===== src/rtl/dmem_arb_pkg.sv =====
// Shared types and defaults for the data-memory arbiter.
package dmem_arb_pkg;
  typedef enum logic [1:0] {IDLE, ACCESS, RDWAIT} state_t;

  localparam int DEF_ADDR_W = 16;
  localparam int DEF_DATA_W = 16;

  // Width of a requester index; a single requester still needs one bit.
  function automatic int idx_w(input int n);
    return (n > 1) ? $clog2(n) : 1;
  endfunction
endpackage


===== src/rtl/rr_picker.sv =====
// Round-robin pick: first requesting core at or after rr_ptr, wrapping.
module rr_picker
  import dmem_arb_pkg::*;
#(
  parameter int NUM_CORES = 4
) (
  input  logic [NUM_CORES-1:0]        req,
  input  logic [idx_w(NUM_CORES)-1:0] rr_ptr,
  output logic                        valid,
  output logic [idx_w(NUM_CORES)-1:0] winner
);
  localparam int IW = idx_w(NUM_CORES);

  int            t;
  logic [IW-1:0] k;

  // Scan from the farthest offset down so the nearest requester is assigned last.
  always_comb begin
    valid  = 1'b0;
    winner = '0;
    t      = 0;
    k      = '0;
    for (int i = NUM_CORES - 1; i >= 0; i--) begin
      t = int'(rr_ptr) + i;
      if (t >= NUM_CORES) t = t - NUM_CORES;
      k = IW'(t);
      if (req[k]) begin
        valid  = 1'b1;
        winner = k;
      end
    end
  end
endmodule


===== src/rtl/dmem_arbiter.sv =====
// Single-port data-memory arbiter: round-robin over cores, optional host port
// with strict priority when DMEM_ARB_HOST_PORT_EN is defined.
module dmem_arbiter
  import dmem_arb_pkg::*;
#(
  parameter int NUM_CORES = 4,
  parameter int ADDR_W    = DEF_ADDR_W,
  parameter int DATA_W    = DEF_DATA_W
) (
  input  logic                          clk,
  input  logic                          RESET,
  input  logic [NUM_CORES-1:0]          core_req,
  input  logic [NUM_CORES-1:0]          core_we,
  input  logic [NUM_CORES*ADDR_W-1:0]   core_addr,
  input  logic [NUM_CORES*DATA_W-1:0]   core_wdata,
  output logic [NUM_CORES-1:0]          core_gnt,
  output logic [NUM_CORES-1:0]          core_rvalid,
  input  logic                          host_req,
  input  logic                          host_we,
  input  logic [ADDR_W-1:0]             host_addr,
  input  logic [DATA_W-1:0]             host_wdata,
  output logic                          host_gnt,
  output logic                          host_rvalid,
  output logic [DATA_W-1:0]             rdata,
  output logic [ADDR_W-1:0]             mem_addr,
  output logic [DATA_W-1:0]             mem_wdata,
  output logic                          mem_we,
  output logic                          mem_re,
  input  logic [DATA_W-1:0]             mem_rdata,
  output logic                          busy
);
  localparam int IW = idx_w(NUM_CORES);

  state_t              state, state_nxt;
  logic [IW-1:0]       rr_ptr, win_idx, pick_idx;
  logic                pick_vld, win_host, we_q;
  logic [ADDR_W-1:0]   addr_q;
  logic [DATA_W-1:0]   wdata_q, rdata_q;

  logic                sel_host, sel_we;
  logic [ADDR_W-1:0]   sel_addr;
  logic [DATA_W-1:0]   sel_wdata;

  rr_picker #(.NUM_CORES(NUM_CORES)) u_pick (
    .req    (core_req),
    .rr_ptr (rr_ptr),
    .valid  (pick_vld),
    .winner (pick_idx)
  );

  always_comb begin
    sel_host  = 1'b0;
    sel_we    = core_we[pick_idx];
    sel_addr  = core_addr[pick_idx*ADDR_W +: ADDR_W];
    sel_wdata = core_wdata[pick_idx*DATA_W +: DATA_W];
`ifdef DMEM_ARB_HOST_PORT_EN
    if (host_req) begin
      sel_host  = 1'b1;
      sel_we    = host_we;
      sel_addr  = host_addr;
      sel_wdata = host_wdata;
    end
`endif
  end

`ifndef DMEM_ARB_HOST_PORT_EN
  logic unused_host;
  assign unused_host = ^{host_req, host_we, host_addr, host_wdata};
`endif

  always_ff @(posedge clk or negedge RESET) begin
    if (!RESET) begin
      state    <= IDLE;
      rr_ptr   <= '0;
      win_idx  <= '0;
      win_host <= 1'b0;
      we_q     <= 1'b0;
      addr_q   <= '0;
      wdata_q  <= '0;
      rdata_q  <= '0;
    end else begin
      state <= state_nxt;
      if (state == IDLE && (sel_host || pick_vld)) begin
        win_host <= sel_host;
        we_q     <= sel_we;
        addr_q   <= sel_addr;
        wdata_q  <= sel_wdata;
        if (!sel_host) begin
          win_idx <= pick_idx;
          rr_ptr  <= (pick_idx == IW'(NUM_CORES - 1)) ? '0 : pick_idx + 1'b1;
        end
      end
      if (state == RDWAIT) rdata_q <= mem_rdata;
    end
  end

  always_comb begin
    state_nxt   = state;
    core_gnt    = '0;
    core_rvalid = '0;
    host_gnt    = 1'b0;
    host_rvalid = 1'b0;
    mem_we      = 1'b0;
    mem_re      = 1'b0;
    rdata       = rdata_q;
    case (state)
      IDLE: if (sel_host || pick_vld) state_nxt = ACCESS;
      ACCESS: begin
        mem_we = we_q;
        mem_re = ~we_q;
        if (win_host) host_gnt = 1'b1;
        else          core_gnt[win_idx] = 1'b1;
        state_nxt = we_q ? IDLE : RDWAIT;
      end
      RDWAIT: begin
        rdata = mem_rdata;
        if (win_host) host_rvalid = 1'b1;
        else          core_rvalid[win_idx] = 1'b1;
        state_nxt = IDLE;
      end
      default: state_nxt = IDLE;
    endcase
  end

  assign mem_addr  = addr_q;
  assign mem_wdata = wdata_q;
  assign busy      = (state != IDLE);
endmodule


===== config.mk =====
export PLATFORM = asap7
export DESIGN_NAME = dmem_arbiter
export DESIGN_NICKNAME = d
export VERILOG_FILES = /design/src/rtl/dmem_arb_pkg.sv /design/src/rtl/rr_picker.sv /design/src/rtl/dmem_arbiter.sv
export SDC_FILE = /design/constraint.sdc
export NUM_CORES = 1
export LEC_CHECK = 0
export ABC_AREA = 1
export BUFFER_PORTS_ARGS = -buffer_cell BUFx2_ASAP7_75t_R
export CAP_MARGIN = 10
export CELL_PAD_IN_SITES_DETAIL_PLACEMENT = 0
export CELL_PAD_IN_SITES_GLOBAL_PLACEMENT = 1
export CORE_ASPECT_RATIO = 0.8
export CORE_MARGIN = 1.2
export CORE_UTILIZATION = 35
export CORNER = BC
export DETAILED_ROUTE_END_ITERATION = 8
export PLACE_DENSITY_LB_ADDON = 0.1
export SKIP_LAST_GASP = 1
export SLEW_MARGIN = 20
export SYNTH_ARGS = -nofsm -noshare
export SYNTH_HDL_FRONTEND = slang
export SYNTH_HIERARCHICAL = 1
export SYNTH_MINIMUM_KEEP_SIZE = 0
export SYNTH_SLANG_ARGS = --single-unit

===== constraint.sdc =====
# times in ps, capacitances in fF
create_clock -name clk -period 360 [get_ports clk]
set_clock_uncertainty 5 [all_clocks]
set_input_delay 72 -clock clk [delete_from_list [all_inputs] [get_ports clk]]
set_output_delay 72 -clock clk [all_outputs]
set_load 10 [all_outputs]

After elaboration in Yosys (flattened, before gate mapping)
Index checks and enable logic that the tools add are counted.
{ "word_totals": {"ff_bits": 55, "in_bits": 188} }
{ "op_classes": {"addsub": 8, "order_cmp": 11, "n_eq_ne": 4, "n_shift": 2, "n_mux": 33, "bitwise_logic": 1, "reduce_logical": 4} }
{ "op_table": {"columns": ["op", "n"], "rows": [
  ["$shiftx 64x7->16", 2],
  ["$mux 2", 11],
  ["$lt 2x3->1 const B", 6],
  ["$mux 16", 1],
  ["$mux 1", 12],
  ["$bmux 1 s2", 5],
  ["$ge 3x3->1 const B", 3],
  ["$mux 4", 2],
  ["$sub 2x1->2 const B", 4],
  ["$add 2x2->3 const B", 2],
  ["$eq 2x2->1 const B", 2],
  ["$pmux 2 s2", 1],
  ["$add 2x1->3 const B", 1],
  ["$ge 2x3->1 const B", 1],
  ["$add 2x1->2 const B", 1],
  ["$demux 1 s2", 1],
  ["$eq 2x1->1 const B", 1],
  ["$ge 2x1->1 const B", 1],
  ["$logic_and 1x1->1", 2],
  ["$logic_not 2->1", 1],
  ["$ne 2x2->1 const B", 1],
  ["$reduce_bool 2->1", 1],
  ["$not 1->1", 1]
]} }

Longest topological paths before layout
Gate-level depths: netlist (run 1).
{ "depth": {"ltp_word": 11, "depth_mapped": 16} }

Modules after synthesis
The synthesis (run 1) kept the hierarchy.
{ "modules_own_cells": {"columns": ["module", "n_inst", "cells_each", "area_per_inst_um2", "seq_area_each_um2"], "rows": [
  ["dmem_arbiter", 1, 438, 56.614, 20.849],
  ["rr_picker", 1, 48, 4.564, 0.000]
]} }

Least setup slack after synthesis (run 1)
No wires, ideal clock.
{ "synth_timing": {"kind": "register to register", "startpoint": "register rr_ptr[0]", "endpoint": "register wdata_q[14], in the netlist mem_wdata[14]", "setup_ps": 15.0, "t_arrival_ps": 244.9, "required_ps": 340.0, "slack_ps": 95.1, "stages_incl_launch_ff": 16, "path_buffers": 4, "cell_sequence": "DFFASRHQNx1 -> INVx1 -> BUFx12f -> NOR2x1 -> OAI21x1 -> NAND2x1 -> INVx1 -> OAI21x1 -> NAND2x1 -> NAND2x2 -> INVx2 -> BUFx3 -> BUFx6f -> BUFx6f -> OAI21x1 -> AOI21x1"} }
{ "synth_via": {"elab_chain_cells": 10} }
{ "synth_lines": {"columns": ["item", "line", "text"], "rows": [
  ["from (decl)", "dmem_arbiter.sv:35", "logic [IW-1:0] rr_ptr, win_idx, pick_idx;"],
  ["from (signal assigned)", "dmem_arbiter.sv:90", "rr_ptr <= (pick_idx == IW'(NUM_CORES - 1)) ? '0 : pick_idx + 1'b1;"],
  ["$add 2x2->3", "rr_picker.sv:24", "t = int'(rr_ptr) + i;"],
  ["$ge 3x3->1 / $sub 2x1->2 (equally long branches)", "rr_picker.sv:25", "if (t >= NUM_CORES) t = t - NUM_CORES;"],
  ["$mux 2", "rr_picker.sv:25", null],
  ["$bmux 1 s2", "rr_picker.sv:27", "if (req[k]) begin"],
  ["$mux 1 (implied by the code)", "rr_picker.sv:27", null],
  ["$mux 2 (3 in a row)", "rr_picker.sv:27", null],
  ["$mux 2 (*)", "rr_picker.sv:27", null],
  ["net pick_idx[0]", "dmem_arbiter.sv:35", null],
  ["$shiftx 64x7->16 (*)", "dmem_arbiter.sv:55", "sel_wdata = core_wdata[pick_idx*DATA_W +: DATA_W];"],
  ["to (signal assigned)", "dmem_arbiter.sv:87", "wdata_q <= sel_wdata;"],
  ["to (decl)", "dmem_arbiter.sv:38", "logic [DATA_W-1:0] wdata_q, rdata_q;"]
]} }
Mark *: on every way through the listed nets, which the timed path passes. The rest lies on a longest branch. The select of a mux whose other input is x is not followed.
A chain may end at the register's enable or synchronous reset.

Worst setup path in the final report (run 1)
{ "layout_timing": {"startpoint": "register rr_ptr[0]", "endpoint": "register addr_q[11], in the netlist mem_addr[11]"} }
{ "layout_via": {"elab_chain_cells": 10} }
{ "layout_lines": {"columns": ["item", "line", "text"], "rows": [
  ["$add 2x2->3", "rr_picker.sv:24", null],
  ["$ge 3x3->1 / $sub 2x1->2 (equally long branches)", "rr_picker.sv:25", null],
  ["$mux 2", "rr_picker.sv:25", null],
  ["$bmux 1 s2", "rr_picker.sv:27", null],
  ["$mux 1 (implied by the code)", "rr_picker.sv:27", null],
  ["$mux 2 (3 in a row)", "rr_picker.sv:27", null],
  ["$mux 2 (*)", "rr_picker.sv:27", null],
  ["net pick_idx[0]", "dmem_arbiter.sv:35", null],
  ["$shiftx 64x7->16 (*)", "dmem_arbiter.sv:54", "sel_addr = core_addr[pick_idx*ADDR_W +: ADDR_W];"],
  ["to (signal assigned)", "dmem_arbiter.sv:86", "addr_q <= sel_addr;"],
  ["to (decl)", "dmem_arbiter.sv:37", "logic [ADDR_W-1:0] addr_q;"]
]} }
Marks and branches as above.

==> results of run 1 <==
## cells in the mapped netlist, drive strengths merged, types with 2 or more instances
master | number | share of area [%]
AOI21 | 61 | 12
NOR2 | 45 | 6.5
OR2 | 23 | 3.3
AO21 | 20 | 2.9
INV | 52 | 3.8
BUF | 36 | 5.7
DFFASRHQN | 55 | 34
OAI21 | 51 | 9.7
AND2 | 25 | 3.6
NAND2 | 54 | 7.9
XNOR2 | 2 | 0.55
AND3 | 11 | 1.6
OA21 | 46 | 7.7
## final timing paths
| kind | slack, ps | endpoint |
|---|---|---|
| max | 21 | mem_addr[11] |
| min | 31 | rdata_q[15] |
| max reg2reg | 21 | mem_addr[11] |
| min reg2reg | 35 | rr_ptr[0] |
| max in group asynchronous | 250 | rdata_q[7] |
| min in group asynchronous | 36 | mem_addr[15] |
## critical path, delay by kind of cell (launching register included)
family	cells	cell delay (ps)
buffers and inverters	3	107
AO/OA/AOI/OAI	5	81
AND/OR/NAND/NOR	4	53
flip-flops	1	48
## through the flow
step	worst slack, ps	instances	util [%]
6_report	21.2	821	47.1
5_1_grt	6.11	821	47.1
4_1_cts	31.7	821	47.1
3_5_place_dp	39.2	813	46.5
3_3_place_gp	40.2	813	46.5
2_1_floorplan	95.1	541	-
## logic make-up after synthesis
| group | synth area share (%) |
|---|---|
| flip-flops | 34.1 |
| AND/OR/NAND/NOR | 23.5 |
| other | 0.143 |
| XOR/XNOR | 0.834 |
| buffers and inverters | 9.51 |
| AO/OA/AOI/OAI | 31.9 |
## routing by layer
layer  track usage (%)  up-vias  wire, um
M4                4.64      142       195
M2                17.3     2551       624
M3                13.8      319       646
M1                   -     1995         -
M6                   0        0         0
M7                   0        -         0
M5                3.93        0       142
## flip-flops by register name (all words and copies together), names as in the netlist
register and count:
state 2, mem_wdata 16, we_q 1, mem_addr 16, win_idx 2, rdata_q 16
rr_ptr 2
## layout make-up
cell class | count | area [sq um]
Fill cell | 996 | 90.2
Inverter | 52 | 2.35
Clock buffer | 5 | 0.510
Multi-Input combinational cell | 341 | 34.4
Tie cell | 57 | 2.49
Clock inverter | 3 | 0.525
Sequential cell | 55 | 20.8
Timing Repair Buffer | 222 | 16.7
Tap cell | 86 | 2.51
==> impl_metrics.env, run 1 <==
export IMPL_wl_per_cell_um=1.96
export IMPL_syn_area_sq_um=61.2
export IMPL_clk_pin_slew_worst_paths_ps=26
export IMPL_std_cell_rows=43
export IMPL_critPathRequiredTime_ps=388
export IMPL_final_cell_mix="212 x BUFx2, 61 x AOI21x1, 55 x DFFASRHQNx1, 55 x TIEHIx1, 52 x NAND2x1"
export IMPL_syn_inst=486
export IMPL_first_pass_iters=3
export IMPL_vias=5007
export IMPL_yosysWarnings=33
export IMPL_report_final_slew_viol_count=0
export IMPL_postCtsSetupBuffers=0
export IMPL_ys_seq_area_share_pct=34.1
export IMPL_layout_nets=922
export IMPL_synth_distinct_cells=27
export IMPL_syn_avg_cell_area_sq_um=0.126
export IMPL_cts_tree="done"
export IMPL_die_w_um=17.2
export IMPL_ctsHoldBuffers=0
export IMPL_die_height_um=14.2
export IMPL_finalSetupViolCount=0
export IMPL_io_buffers=212
export IMPL_rr_worst_depth=12
export IMPL_final_area_sq_um=80.3
export IMPL_hold_viol_final=0
export IMPL_worstPathArrival_ps=367
export IMPL_route_detailed_drc=0
export IMPL_gp_congestion=0.521
export IMPL_timing_final_crit_share_pct=94.1
export IMPL_hold_slack_ps=30.8
export IMPL_die_area_sq_um=244
export IMPL_slowest_stage="DFFASRHQNx1"
export IMPL_cts_root_buf="BUFx4"
export IMPL_max_cap_violations=0
export IMPL_core_region_area_sq_um=171
export IMPL_dp_hpwl_mm=1.28
export IMPL_dpl_instance_area_sq_um=79.3
export IMPL_cts_resized=0
export IMPL_min_delay_start="mem_rdata[15]"
export IMPL_holdCritPathClass="primary input to register"
export IMPL_synth_seq_cells=55
export IMPL_critical_path_max_stage_delay_ps=48
export IMPL_area_delta_synth_final_pct=31.3
export IMPL_wirelength_mm=1.61
export IMPL_grt_pass1_wl_mm=2.51
export IMPL_worstSetupStartpointType="register"
export IMPL_async_reset_ff_share_pct=100
export IMPL_cts_made_buffers=5
export IMPL_critPathKind="register to register"
export IMPL_critPathCaptureType="register"
export IMPL_clock_path_buffers=2
export IMPL_synth_flop_cell="DFFASRHQNx1"
export IMPL_vias_per_cell=6.10
export IMPL_grt_ovfl_total=0
export IMPL_antenna_left=0
export IMPL_grt_total_usage_pct=8.01
export IMPL_tightestPinTransition_ps=236
export IMPL_clock_sinks=55
export IMPL_slew_limit_headroom_pct=26.2
export IMPL_grt_max_degree=68
export IMPL_cts_htree_levels=2
export IMPL_crit_start="rr_ptr[0]"
export IMPL_initialDrtViolationCount=46
export IMPL_hold_depth=2
export IMPL_antenna_cells=0
export IMPL_crit_fanout=67
export IMPL_grt_pass1_vias=5064
export IMPL_tns_ps=0
export IMPL_period_needed_ps=339
export IMPL_drive_above_1_share_pct=45.3
export IMPL_initial_utilization_pct=35.9
export IMPL_r2r_start="rr_ptr[0]"
export IMPL_rsz0062_at_grt="false"
export IMPL_clk_latency_ps=46
export IMPL_io_pins=249
export IMPL_status="finished, final reports clean"
export IMPL_crit_chain="INVx1 > INVx1 > NAND2x1 > AOI21x1 > NOR2x1 > OAI21x1 > NAND2x1 > NAND2x2 > BUFx6f > OA21x2 > OAI21x1 > AOI21x1"
export IMPL_fmax_mhz=2950
export IMPL_final_common_cell="BUFx2"
Power of run 1 is left out: the tool's default activity adds up to more than one toggle a clock period on the data nets, which glitch-free logic cannot reach.
==> run 2, diff against run 1 <==
--- a/config.mk
+++ b/config.mk
@@ -12,7 +12,7 @@
 export CELL_PAD_IN_SITES_GLOBAL_PLACEMENT = 1
 export CORE_ASPECT_RATIO = 0.8
 export CORE_MARGIN = 1.2
-export CORE_UTILIZATION = 35
+export CORE_UTILIZATION = 38
 export CORNER = BC
 export DETAILED_ROUTE_END_ITERATION = 8
 export PLACE_DENSITY_LB_ADDON = 0.1
==> constraint.sdc (replaced) <==
# times in ps, capacitances in fF
create_clock -name clk -period 400 [get_ports clk]
set_clock_uncertainty 5 [all_clocks]
set_input_delay 80 -clock clk [delete_from_list [all_inputs] [get_ports clk]]
set_output_delay 80 -clock clk [all_outputs]
set_load 10 [all_outputs]
==> run 2 against run 1 <==
  * First-iteration DRC count increased by 59%
  * Die area down 6.7%
  * Count of clock-buffer cells in the layout is the same
  * Register-to-register slack improved by 22 ps
  * Cell count is 0.73% lower
  * Routed wire length shrank 0.37%
  * Worst setup slack improved by 22 ps
  * Fmax decreased by 5.0%
  * Global-route usage is 0.43 points higher
  * Non-clock buffer count fell by 2
  * Largest cell class unchanged
  * Sequential share of layout area hardly changed
==> impl_metrics.env, run 2 (same netlist as run 1, synthesis figures left out) <==
export IMPL_status="finished, final reports clean"
export IMPL_dp_hpwl_mm=1.28
export IMPL_tightestPinTransition_ps=205
export IMPL_io_pins=249
export IMPL_area_delta_synth_final_pct=31.1
export IMPL_postCtsSetupBuffers=0
export IMPL_min_delay_start="rr_ptr[0]"
export IMPL_critical_path_max_stage_delay_ps=49
export IMPL_cts_resized=0
export IMPL_vias_per_cell=6.16
export IMPL_initial_utilization_pct=39.2
export IMPL_layout_nets=920
export IMPL_worstPathArrival_ps=385
export IMPL_critPathMostFrequentCell="NAND2x1"
export IMPL_clk_pin_slew_worst_paths_ps=26
export IMPL_slew_limit_headroom_pct=36.0
export IMPL_grt_pass1_wl_mm=2.50
export IMPL_wirelength_mm=1.60
export IMPL_period_needed_ps=357
export IMPL_reg2reg_to="we_q"
export IMPL_multi_input_area_sq_um=34.4
export IMPL_nFillCells=922
export IMPL_hold_depth=1
export IMPL_rr_worst_depth=12
export IMPL_clock_path_buffers=2
export IMPL_max_cap_violations=0
export IMPL_die_area_sq_um=228
export IMPL_wl_per_cell_um=1.97
export IMPL_min_to="rr_ptr[0]"
export IMPL_timing_final_crit_share_pct=89.1
export IMPL_drt_m2_wl_um=625
export IMPL_critPathRequiredTime_ps=429
export IMPL_holdCritPathClass="register to register"
export IMPL_ctsHoldBuffers=0
export IMPL_cts_made_buffers=5
export IMPL_rrSetupSlack_ps=43
export IMPL_cts_root_buf="BUFx4"
export IMPL_final_cell_mix="212 x BUFx2, 61 x AOI21x1, 55 x DFFASRHQNx1, 55 x TIEHIx1, 52 x NAND2x1"
export IMPL_critPathKind="register to register"
export IMPL_rsz0062_at_grt="false"
export IMPL_gp_congestion=0.556
export IMPL_slowest_stage="DFFASRHQNx1"
export IMPL_clock_sinks=55
export IMPL_antenna_cells=0
export IMPL_core_region_area_sq_um=156
export IMPL_hold_viol_final=0
export IMPL_route_detailed_drc=0
export IMPL_first_pass_iters=4
export IMPL_grt_total_usage_pct=8.44
export IMPL_fmax_mhz=2800
export IMPL_die_w_um=16.6
export IMPL_seq_area_sq_um=20.8
export IMPL_top_layer_used="M5"
export IMPL_finalSetupViolCount=0
export IMPL_cts_tree="done"
export IMPL_cts_htree_levels=2
export IMPL_report_final_slew_viol_count=0
export IMPL_m3_length_um=627
export IMPL_die_height_um=13.7
export IMPL_grt_max_degree=68
export IMPL_drive_above_1_share_pct=45.2
export IMPL_dp_slack_ps=77.4
export IMPL_wl_m4_um=204
export IMPL_crit_fanout=67
export IMPL_io_buffers=212
export IMPL_grt_pass1_vias=4872
export IMPL_initialDrtViolationCount=73
export IMPL_clk_latency_ps=48
export IMPL_worstSetupStartpointType="register"
export IMPL_vias=5024
export IMPL_crit_chain="INVx1 > BUFx3 > XNOR2x1 > NAND2x1 > NAND2x1 > OAI21x1 > NAND2x1 > NAND2x2 > BUFx6f > OA21x2 > OAI21x1 > AOI21x1"
export IMPL_final_common_cell="BUFx2"
export IMPL_r2r_start="rr_ptr[0]"
export IMPL_tns_ps=0
export IMPL_worst_slack_ps=43.5
export IMPL_grt_ovfl_total=0
export IMPL_std_cell_rows=41
export IMPL_antenna_left=0
export IMPL_critPathCaptureType="register"
run 2: changes by cell type in the layout (fill, tap and decap cells not counted):
cell	before	now
BUFx24	0	1
BUFx6f	6	3
CKINVDCx6p67	0	1
CKINVDCx5p33	1	0
INVx5	2	1
INVx4	0	1
run 2: layout make-up:
cell class / count / area share [%]
clock buffer: 5 / 0.636
clock inverter: 3 / 0.672
inverter: 52 / 2.93
multi-input combinational: 341 / 42.9
sequential: 55 / 26.0
tap: 82 / 2.98
tie: 57 / 3.11
timing repair buffer: 220 / 20.8
run 2: per-stage QoR:
stage	hold WS, ps	instance area, sq um	std cells	utilization (%)
6_report	36.7	80.2	815	51.4
3_3_place_gp	34.9	79.2	807	50.8
5_1_grt	35.0	80.2	815	51.4
4_1_cts	37.0	80.2	815	51.4
2_1_floorplan	33.1	63.6	541	-
3_5_place_dp	35.9	79.2	807	50.8
run 2: how the worst max path moves through the flow:
| stage | cells after the start | to | startpoint |
|---|---|---|---|
| after floorplan | 14 | mem_wdata[14] | core_req[1] |
| after global placement | 12 | mem_wdata[5] | rr_ptr[0] |
| after detailed placement | 12 | mem_wdata[5] | rr_ptr[0] |
| after CTS | 4 | rdata[12] | state[1] |
| after global routing | 12 | we_q | rr_ptr[0] |
| final | 12 | we_q | rr_ptr[0] |
run 2: layer usage:
layer / global-route usage (%) / vias to the layer above
M1: - / 1991
M2: 19.1 / 2578
M3: 13.5 / 330
M4: 4.67 / 125
M5: 4.90 / 0
M6: 0 / 0
M7: 0 / -
run 2: worst max-delay path, delay by kind of cell, from the launching register on:
family | cells | cell delay [ps]
compound gates | 4 | 71
xor+xnor | 1 | 22
buf+inv | 3 | 86
flops | 1 | 49
simple gates | 4 | 50
Power of run 2 is left out for the same reason.
